$ cat src/rtl/regfile_pkg.sv
// Shared types and default widths for the register-file writeback arbiter.
// wb_req_t is sized by the defaults; parameter overrides must not exceed them.
package regfile_pkg;

    localparam int REG_ADDR_W = 5;
    localparam int REG_DATA_W = 32;

    typedef struct packed {
        logic [REG_ADDR_W-1:0] rd;
        logic [REG_DATA_W-1:0] wd;
        logic                  kill;
    } wb_req_t;

    // A dequeued entry reaches the register file only if nothing younger
    // already overwrote its target and it does not target the zero register.
    function automatic logic is_live_write(input wb_req_t req);
        return !req.kill && (req.rd != '0);
    endfunction

endpackage

$ cat src/rtl/wb_fifo.sv
// Circular queue of pending load writebacks, with an extra pointer bit for
// full/empty and a per-entry destination match so younger writes can kill entries.
module wb_fifo
    import regfile_pkg::*;
#(
    parameter int DEPTH = 4
) (
    input  logic                             clk,
    input  logic                             rst,
    input  logic                             i_push,
    input  wb_req_t                          i_push_req,
    input  logic                             i_pop,
    input  logic [REG_ADDR_W-1:0]            i_kill_rd,
    input  logic [DEPTH-1:0]                 i_kill_set,
    output wb_req_t                          o_head,
    output logic                             o_empty,
    output logic                             o_full,
    output logic [DEPTH-1:0]                 o_kill_match,
    output logic [DEPTH-1:0]                 o_entry_live,
    output logic [DEPTH-1:0][REG_ADDR_W-1:0] o_entry_rd
);

    localparam int PW = $clog2(DEPTH);

    logic [PW:0]           r_wr_ptr;
    logic [PW:0]           r_rd_ptr;
    logic [DEPTH-1:0]      r_kill;
    logic [REG_ADDR_W-1:0] r_rd_mem [DEPTH];
    logic [REG_DATA_W-1:0] r_wd_mem [DEPTH];

    logic [PW:0]      w_count;
    logic [PW-1:0]    w_wr_idx;
    logic [PW-1:0]    w_rd_idx;
    logic [DEPTH-1:0] w_valid;

    assign w_count  = r_wr_ptr - r_rd_ptr;
    assign w_wr_idx = r_wr_ptr[PW-1:0];
    assign w_rd_idx = r_rd_ptr[PW-1:0];
    assign o_empty  = (w_count == '0);
    assign o_full   = (w_count == (PW+1)'(DEPTH));

    // An entry is occupied when its distance from the read pointer is below the fill count.
    always_comb begin
        // NOTE: every combinational output gets a default before any branch, so no path can infer a latch.
        w_valid      = '0;
        o_kill_match = '0;
        o_entry_live = '0;
        o_entry_rd   = '0;
        for (int i = 0; i < DEPTH; i++) begin
            w_valid[i]      = {1'b0, PW'(i) - w_rd_idx} < w_count;
            o_kill_match[i] = w_valid[i] && (r_rd_mem[i] == i_kill_rd);
            o_entry_live[i] = w_valid[i] && !r_kill[i];
            o_entry_rd[i]   = r_rd_mem[i];
        end
    end

    assign o_head = '{rd: r_rd_mem[w_rd_idx], wd: r_wd_mem[w_rd_idx], kill: r_kill[w_rd_idx]};

    always_ff @(posedge clk) begin
        // NOTE: state registers use non-blocking assignments so every flop samples pre-edge values.
        if (rst) begin
            r_wr_ptr <= '0;
            r_rd_ptr <= '0;
            r_kill   <= '0;
        end else begin
            if (i_push) r_wr_ptr <= r_wr_ptr + (PW+1)'(1);
            if (i_pop)  r_rd_ptr <= r_rd_ptr + (PW+1)'(1);
            for (int i = 0; i < DEPTH; i++) begin
                if (i_push && (w_wr_idx == PW'(i))) r_kill[i] <= i_push_req.kill;
                else if (i_kill_set[i])             r_kill[i] <= 1'b1;
            end
        end
    end

    // NOTE: payload storage is deliberately left unreset; occupancy comes only from the pointers.
    always_ff @(posedge clk) begin
        if (i_push) begin
            r_rd_mem[w_wr_idx] <= i_push_req.rd;
            r_wd_mem[w_wr_idx] <= i_push_req.wd;
        end
    end

endmodule

$ cat src/rtl/regfile_wb_arbiter.sv
// Arbitrates the single register-file write port between ALU and queued load results.
// Optional macro WB_BYPASS_EN: a load arriving to an empty queue with the ALU idle is written directly.
module regfile_wb_arbiter
    import regfile_pkg::*;
#(
    parameter int ADDRESS_WIDTH = REG_ADDR_W,
    parameter int DATA_WIDTH    = REG_DATA_W,
    parameter int FIFO_DEPTH    = 4,
    parameter int STARVE_LIMIT  = 8
) (
    input  logic                          clk,
    input  logic                          rst,
    input  logic                          alu_valid,
    input  logic [ADDRESS_WIDTH-1:0]      alu_rd,
    input  logic [DATA_WIDTH-1:0]         alu_wd,
    output logic                          alu_stall,
    input  logic                          mem_valid,
    input  logic [ADDRESS_WIDTH-1:0]      mem_rd,
    input  logic [DATA_WIDTH-1:0]         mem_wd,
    output logic                          mem_ready,
    output logic                          WE3,
    output logic [ADDRESS_WIDTH-1:0]      AD3,
    output logic [DATA_WIDTH-1:0]         WD3,
    output logic [(1<<ADDRESS_WIDTH)-1:0] pend_mask
);

    localparam int SW = $clog2(STARVE_LIMIT + 2);

    logic [SW-1:0] r_starve;

    wb_req_t                              w_head;
    wb_req_t                              w_push_req;
    logic                                 w_empty;
    logic                                 w_full;
    logic                                 w_force;
    logic                                 w_pop;
    logic                                 w_alu_acc;
    logic                                 w_kill_en;
    logic                                 w_bypass;
    logic                                 w_push;
    logic [FIFO_DEPTH-1:0]                w_kill_match;
    logic [FIFO_DEPTH-1:0]                w_kill_set;
    logic [FIFO_DEPTH-1:0]                w_live;
    logic [FIFO_DEPTH-1:0][REG_ADDR_W-1:0] w_entry_rd;

    // The queue head wins outright once it has waited STARVE_LIMIT cycles behind the ALU.
    assign w_force   = !w_empty && (r_starve == SW'(STARVE_LIMIT));
    assign w_pop     = !rst && !w_empty && (w_force || !alu_valid);
    assign w_alu_acc = !rst && alu_valid && !w_force;
    assign alu_stall = !rst && alu_valid && w_force;
    assign w_kill_en = w_alu_acc && (alu_rd != '0);
    assign w_kill_set = w_kill_en ? w_kill_match : '0;

    assign mem_ready = !rst && !w_full;

`ifdef WB_BYPASS_EN
    assign w_bypass = !rst && mem_valid && w_empty && !alu_valid;
`else
    assign w_bypass = 1'b0;
`endif

    assign w_push = mem_valid && mem_ready && !w_bypass;

    // A load accepted alongside a same-register ALU write is older, so it enters already dead.
    assign w_push_req = '{rd:   REG_ADDR_W'(mem_rd),
                          wd:   REG_DATA_W'(mem_wd),
                          kill: w_kill_en && (mem_rd == alu_rd)};

    wb_fifo #(
        .DEPTH(FIFO_DEPTH)
    ) u_fifo (
        .clk         (clk),
        .rst         (rst),
        .i_push      (w_push),
        .i_push_req  (w_push_req),
        .i_pop       (w_pop),
        .i_kill_rd   (REG_ADDR_W'(alu_rd)),
        .i_kill_set  (w_kill_set),
        .o_head      (w_head),
        .o_empty     (w_empty),
        .o_full      (w_full),
        .o_kill_match(w_kill_match),
        .o_entry_live(w_live),
        .o_entry_rd  (w_entry_rd)
    );

    always_comb begin
        WE3 = 1'b0;
        AD3 = '0;
        WD3 = '0;
        if (w_pop) begin
            WE3 = is_live_write(w_head);
            AD3 = ADDRESS_WIDTH'(w_head.rd);
            WD3 = DATA_WIDTH'(w_head.wd);
        end else if (w_alu_acc) begin
            WE3 = (alu_rd != '0);
            AD3 = alu_rd;
            WD3 = alu_wd;
        end else if (w_bypass) begin
            WE3 = (mem_rd != '0);
            AD3 = mem_rd;
            WD3 = mem_wd;
        end
    end

    always_comb begin
        pend_mask = '0;
        for (int i = 0; i < FIFO_DEPTH; i++) begin
            if (w_live[i]) pend_mask[ADDRESS_WIDTH'(w_entry_rd[i])] = 1'b1;
        end
        pend_mask[0] = 1'b0;
        if (rst) pend_mask = '0;
    end

    always_ff @(posedge clk) begin
        if (rst || w_empty || w_pop) r_starve <= '0;
        else                         r_starve <= r_starve + SW'(1);
    end

endmodule
$ cat config.mk
export PLATFORM = ihp-sg13g2
export DESIGN_NAME = regfile_wb_arbiter
export DESIGN_NICKNAME = d
export VERILOG_FILES = /design/src/rtl/regfile_pkg.sv /design/src/rtl/wb_fifo.sv /design/src/rtl/regfile_wb_arbiter.sv
export SDC_FILE = /design/constraint.sdc
export NUM_CORES = 1
export LEC_CHECK = 0
export BUFFER_PORTS_ARGS = -buffer_cell sg13g2_buf_4
export CAP_MARGIN = 20
export CELL_PAD_IN_SITES_DETAIL_PLACEMENT = 1
export CELL_PAD_IN_SITES_GLOBAL_PLACEMENT = 2
export CORE_ASPECT_RATIO = 0.5
export CORE_MARGIN = 22
export CORE_UTILIZATION = 30
export DETAILED_ROUTE_END_ITERATION = 16
export GPL_ROUTABILITY_DRIVEN = 0
export PLACE_DENSITY_LB_ADDON = 0.1
export SLEW_MARGIN = 10
export SYNTH_ARGS = -nofsm -noshare
export SYNTH_HDL_FRONTEND = slang
export SYNTH_HIERARCHICAL = 1
export SYNTH_SLANG_ARGS = --single-unit
$ cat constraint.sdc
create_clock -name clk -period 1.7 [get_ports clk]
set_clock_uncertainty 0.15 [all_clocks]
set_input_delay 0.34 -clock clk [delete_from_list [all_inputs] [get_ports clk]]
set_output_delay 0.34 -clock clk [all_outputs]
set_load 0.01 [all_outputs]
# Yosys cells after proc, flatten, opt, wreduce, memory -nomap -nowiden
# Memory sizes are Yosys's and may differ from the RTL's. A register that Yosys moved wholly into a read port is not among the register bits.
# Cells that the tools add are included.
# totals
mem_count,2
register_bits,14
mem_bits_rw,148
inputBits,78
out_inout_bits,72
# mem_list
name,words,word_bits,read_ports,rd_ports_with_merged_regs,wr,line_no,source
u_fifo.r_wd_mem,4,32,1,1,1,wb_fifo.sv:29,logic [REG_DATA_W-1:0] r_wd_mem [DEPTH];
u_fifo.r_rd_mem,4,5,5,1,1,wb_fifo.sv:28,logic [REG_ADDR_W-1:0] r_rd_mem [DEPTH];
# op_classes
add_sub_neg,8
bitwise,3
n_lt_le_gt_ge,13
n_mux,36
eq_ne,10
n_reduce_logical,48
# op_table
cell,count
32-bit two-way mux,7
32-bit OR,3
1-bit logical AND,27
5-bit equality test,5
5-bit by 6-bit < comparator with 1-bit output (second input constant),4
1-bit demux with 5-bit select,4
5-bit by 1-bit greater-or-equal comparator with 1-bit output (second input constant),4
1-bit two-way mux,17
2-bit by 3-bit < comparator with 1-bit output,4
1-bit zero test,10
5-bit two-way mux,2
5-bit nonzero test,2
2-bit two-way mux,4
2-bit nonzero test,4
3-bit by 1-bit adder with 3-bit output (second input constant),2
4-bit by 1-bit adder with 4-bit output (second input constant),1
2-bit equality test (second input constant),2
4-bit equality test (second input constant),1
4-bit two-way mux,1
1-bit by 2-bit subtractor with 2-bit output (first input constant),2
2-bit subtractor (first input constant),2
3-bit equality test (second input constant),1
3-bit zero test,1
1-bit logical OR,3
other kinds (5),5

# Longest topological paths before layout
# An unclocked memory read counts as a cell.
# logic_depth
word_depth,13
ltp_mapped,16
depth_no_buf,10

# By module
# Netlist, hierarchy kept.
# modules_own_cells
mod,seq_area_each_um2,cells_per_inst,area_each_um2,instances
wb_fifo,7838.2,478,13580.7,1
regfile_wb_arbiter,196.0,357,3501.3,1

# Worst setup path after synthesis
# No wires, ideal clock.
# synth_timing
path_type,register -> output
from,register u_fifo.r_rd_ptr[2]
to,output pend_mask[17]
path_stages_with_launch,9
required_time_ns,1.210
path_buffers,0
path_slack_ns,-0.070
arrival_ns,1.280
path_cell_list,dfrbpq_1 > xnor2_1 > xnor2_1 > nor2_1 > nor3_1 > nand2b_1 > nor2_1 > a22oi_1 > a21oi_1
# synth_lines
element,line_no,source
from (decl),wb_fifo.sv:26,logic [PW:0] r_rd_ptr;
from (signal assigned),wb_fifo.sv:67,if (i_pop) r_rd_ptr <= r_rd_ptr + (PW+1)'(1);
3-bit subtractor *,wb_fifo.sv:36,assign w_count = r_wr_ptr - r_rd_ptr;
2-bit by 3-bit < comparator with 1-bit output *,wb_fifo.sv:50,"w_valid[i] = {1'b0, PW'(i) - w_rd_idx} < w_count;"
1-bit logical AND *,wb_fifo.sv:52,o_entry_live[i] = w_valid[i] && !r_kill[i];
named net w_live[2],regfile_wb_arbiter.sv:43,logic [FIFO_DEPTH-1:0] w_live;
32-bit two-way mux *,regfile_wb_arbiter.sv:109,if (w_live[i]) pend_mask[ADDRESS_WIDTH'(w_entry_rd[i])] = 1'b1;
32-bit OR (no line),-,
32-bit two-way mux *,regfile_wb_arbiter.sv:109,
32-bit two-way mux *,regfile_wb_arbiter.sv:112,if (rst) pend_mask = '0;
to (decl),regfile_wb_arbiter.sv:24,output logic [(1<<ADDRESS_WIDTH)-1:0] pend_mask
# Mark *: on every way through the listed nets, which the timed path passes. The rest lies on a longest branch.

# Final worst setup path
# layout_timing
from,register u_fifo.r_rd_ptr[0]
to,register u_fifo.r_kill[1]
# layout_lines
element,line_no,source
3-bit subtractor or 1-bit by 2-bit subtractor with 2-bit output (tied branches),"wb_fifo.sv:36, wb_fifo.sv:50",
2-bit by 3-bit < comparator with 1-bit output *,wb_fifo.sv:50,
1-bit logical AND *,wb_fifo.sv:51,o_kill_match[i] = w_valid[i] && (r_rd_mem[i] == i_kill_rd);
named net w_kill_match[1],regfile_wb_arbiter.sv:41,logic [FIFO_DEPTH-1:0] w_kill_match;
4-bit two-way mux *,regfile_wb_arbiter.sv:52,assign w_kill_set = w_kill_en ? w_kill_match : '0;
named net w_kill_set[1],regfile_wb_arbiter.sv:42,logic [FIFO_DEPTH-1:0] w_kill_set;
2-bit nonzero test (no line) *,-,
"to (signal, indexed assignment)",wb_fifo.sv:69,if (i_push && (w_wr_idx == PW'(i))) r_kill[i] <= i_push_req.kill;
to (decl),wb_fifo.sv:27,logic [DEPTH-1:0] r_kill;
# Marks and branches as above.
# A chain may end at the register's enable or synchronous reset.

==> key figures <==
Logic synthesis
  • Mapped Area: 17100 sq um
  • Mean Syn Cell Area: 20.5 sq um
  • Number of synthesized register bits: 164
  • Yosys Warn Count: 4
  • Mapped Cells: 835
  • Library cells used by synthesis: 33
  • Dominant synthesized flop cell: dfrbpq_1
  • Sequential-to-total area share from yosys stat: 47.0%

Setup path
  • Critical path's top delay family: buffers and inverters
  • Crit Path Max Fanout: 5
  • CP dominant cell by count: buf_1
  • CP Cell Sequence: nand2b_1, buf_1, nand3_1, o21ai_1, buf_1, buf_1, buf_1, buf_1, buf_1, buf_1, buf_1, buf_1, buf_1, buf_1, buf_1, buf_1, buf_1, buf_1, buf_1, buf_1, nor4_2, and2_1, nor3_1, nor3_1
  • CP Class: reg2reg
  • Startpoint types: flip-flop
  • Crit-path slowest cell: dfrbpq_2
  • Crit path DAT: 2.30 ns
  • Critical path buffers and inverters: 17
  • Largest stage delay, worst path: 0.20 ns
  • WP data required: 1.71 ns
  • Crit. End Element: flip-flop
  • RR Startpoint: u_fifo/r_rd_ptr[0]$_SDFFE_PP0P_
  • Crit. Startpoint: u_fifo/r_rd_ptr[0]$_SDFFE_PP0P_

STA
  • Min Clock Period, post-route: 2.29 ns
  • Final hold viol count: 0
  • Max-fanout violation count: 1
  • Final hold slack: roughly 0.080 ns
  • Final setup margin: -0.594 ns
  • Post-route clock period utilization: 135%
  • Final slew viol count: 0
  • Final Setup Violations: between 200 and 250
  • Setup TNS: -44.82 ns
  • Fmax: 436 MHz
  • Unrepaired setup endpoints after global routing: true
  • Normalized max-slew margin: 83.2%
  • Worst-Margin Slew: 0.420 ns

Clock network
  • Hold buffer count at CTS: 0
  • Root Buffer: buf_16
  • H-tree depth: 5
  • CTS Buffer Depth: 3
  • CTS tree: built
  • Worst-path clk slew: 0.02 ns
  • Clock sinks: roughly 160
  • Total CTS buffers: 49
  • Worst-Skew Late Latency: about 0.29 ns

Route
  • Wire length on Metal2: 25100 um
  • Wire length on Metal3: 18500 um
  • TritonRoute pass-1 iters: 4
  • WL final: 44400 um
  • Drc violations: 0
  • Vias: 7965
  • Final ANT Viol Nets: 0
  • Wire per inst: 32.4 um
  • Vias per cell: 5.81
  • Iteration-0 DRC count of the detailed router: 322
  • Max layer used: Metal4
  • Metal4 Wirelength: 744 um

Power
  • P_int: approximately 11 mW
  • Share of power burned in registers: 45.6%
  • Sw Pwr: 2.66 mW
  • Clock power share: 40.7%
  • P_leak: 2020 nW
  • Sw frac: 18.9%
  • Peak VDD IR: 10900 uV
  • PD cells: 545 nW/um^2
  • Comb power frac: 13.8%

Final layout
  • Fraction of layout instances using a drive strength above 1: 28.4%
  • Nets: 1447
  • # fillers: between 3000 and 4000
  • Antenna Cells: 0
  • Area growth, synth to finish: 51.3%
  • Final Util: between 40% and 50%
  • Final instance area: ~26000 sq um

Floorplan
  • Initial Util: about 30%
  • Die width: 381 um
  • Tap cells: 0
  • Placement row count: 44
  • I/O pin count: 150
  • Die height: 213 um
  • Die area: 81200 sq um
  • Core area: ~56000 sq um

Placement
  • Dpl hpwl: 34300 um
  • Area after DPL: 21800 sq um
  • # port buffers: 148

GRT
  • Global-route wire length before repair: roughly 66000 um
  • Vias in the first global route: 8860
  • Total Routing Usage GR: 7.09%
  • Largest net degree at the start of global routing: 17
  • Antenna violations before repair: 0
  • Global route overflow: 0

Worst hold path
  • Hold WC Path Type: in2reg
  • Hold_sp: rst

Status
  • Failing checks: max-fanout violations, negative setup slack
  • Status: complete, but fails checks

Flow run
  • # Max-Cap Violations: 0
==> flip-flops by register name (all words and copies together) (netlist names), named ones only <==
register         cells
u_fifo/r_kill        4
u_fifo/r_rd_ptr      3
u_fifo/r_wd_mem    128
r_starve             4
u_fifo/r_rd_mem     20
u_fifo/r_wr_ptr      3
==> final cells by class <==
type,count,area [sq um],area share [%]
Inverter,5,27.2,0.105
Clock buffer,49,2220,8.60
Sequential cell,164,8040,31.1
Timing Repair Buffer,383,5860,22.7
Multi-Input combinational cell,601,8470,32.8
Tie cell,165,1200,4.63
Clock inverter,4,21.8,0.0842
==> path summary, 6_finish.rpt <==
path / cells after the start / to / slack, ns
max: 24 / u_fifo/r_kill[1]$_SDFFE_PP0P_ / -0.59
min: 2 / u_fifo/r_wr_ptr[0]$_SDFFE_PP0P_ / 0.08
max reg2reg: 24 / u_fifo/r_kill[1]$_SDFFE_PP0P_ / -0.59
min reg2reg: 1 / u_fifo/r_wd_mem[3][29]$_DFFE_PP_ / 0.16
==> metrics by stage <==
stage               power, mW  worst slack [ns]  cells
finish                   14.1            -0.594   1371
global route             14.6            -0.744   1371
CTS                      14.1            -0.578   1357
detailed placement       8.27            -0.377   1263
global placement         8.23            -0.271   1263
floorplan                7.48          0.000721    997
==> cells by family after synthesis <==
family,share of synthesized area (%)
muxes,24.4
DFF,47.0
buffers and inverters,5.01
AOI/OAI and AO/OA,8.30
and+or+nand+nor,12.0
other,0.127
xor gates and xnor gates,3.06
==> metal layers <==
layer	up-vias	global-route usage, %
Metal5	-	0
Metal4	0	0.0896
Metal3	114	11.0
Metal2	3669	18.0
Metal1	4182	-
==> power groups by stage <==
stage | logic, mW | registers, mW | clock network (mW)
floorplan | 1.09 | 6.39 | 0
global placement | 1.80 | 6.44 | 0
detailed placement | 1.81 | 6.46 | 0
CTS | 1.92 | 6.42 | 5.80
global route | 2.12 | 6.48 | 5.97
finish | 1.94 | 6.42 | 5.73
==> repair_timing <==
action | in CTS | in global routing
setup endpoints to repair | 223 | 229
gates resized for setup | 106 | 53
pin swaps | 85 | 28
endpoints found under the hold margin | 0 | 0
setup buffers | 45 | 18
==> cell usage in the layout, fill, tap and decap left out, types with 4 or more instances in the layout <==
cell / Yosys / routed
buf_1: 23 / 123
mux2_1: 149 / 149
buf_8: 15 / 40
and2_1: 13 / 10
a21oi_1: 39 / 19
buf_2: 13 / 34
nor3_1: 18 / 13
a22oi_1: 63 / 63
nand2_1: 53 / 48
nand2_2: 1 / 6
xnor2_1: 19 / 19
inv_1: 5 / 9
mux4_1: 38 / 38
nor2b_1: 17 / 14
tiehi: 2 / 164
buf_4: 10 / 153
nand3_1: 10 / 10
nor4_1: 7 / 6
o21ai_1: 42 / 42
nor3_2: 0 / 5
xor2_1: 17 / 17
nand2b_1: 16 / 16
dfrbpq_2: 0 / 4
nor2_1: 49 / 19
nor2_2: 3 / 33
a21oi_2: 0 / 20
buf_16: 1 / 82
nor2b_2: 1 / 4
nand4_1: 38 / 38
dfrbpq_1: 164 / 160
==> worst reg2reg max path: stages (launching register included) <==
cell and delay [ns]:
dfrbpq_2 0.20, nand2b_1 0.12, buf_1 0.10, nand3_1 0.04
o21ai_1 0.08, buf_1 0.09, buf_1 0.08, buf_1 0.07
buf_1 0.07, buf_1 0.07, buf_1 0.06, buf_1 0.06
buf_1 0.06, buf_1 0.07, buf_1 0.08, buf_1 0.07
buf_1 0.07, buf_1 0.06, buf_1 0.07, buf_1 0.07
buf_1 0.07, nor4_2 0.14, and2_1 0.11, nor3_1 0.04
nor3_1 0.07
==> cell usage after synthesis, types with 16 or more instances <==
| library cell | n | share of area [%] |
|---|---|---|
| dfrbpq_1 | 164 | 47 |
| mux2_1 | 149 | 16 |
| a22oi_1 | 63 | 4.0 |
| nand2_1 | 53 | 2.3 |
| nor2_1 | 49 | 2.1 |
| o21ai_1 | 42 | 2.2 |
| a21oi_1 | 39 | 2.1 |
| mux4_1 | 38 | 8.5 |
| nand4_1 | 38 | 2.4 |
| buf_1 | 23 | 0.98 |
| xnor2_1 | 19 | 1.6 |
| nor3_1 | 18 | 0.96 |
| nor2b_1 | 17 | 0.90 |
| xor2_1 | 17 | 1.4 |
| nand2b_1 | 16 | 0.85 |
No activity file was read; power rests on OpenSTA's default activity.
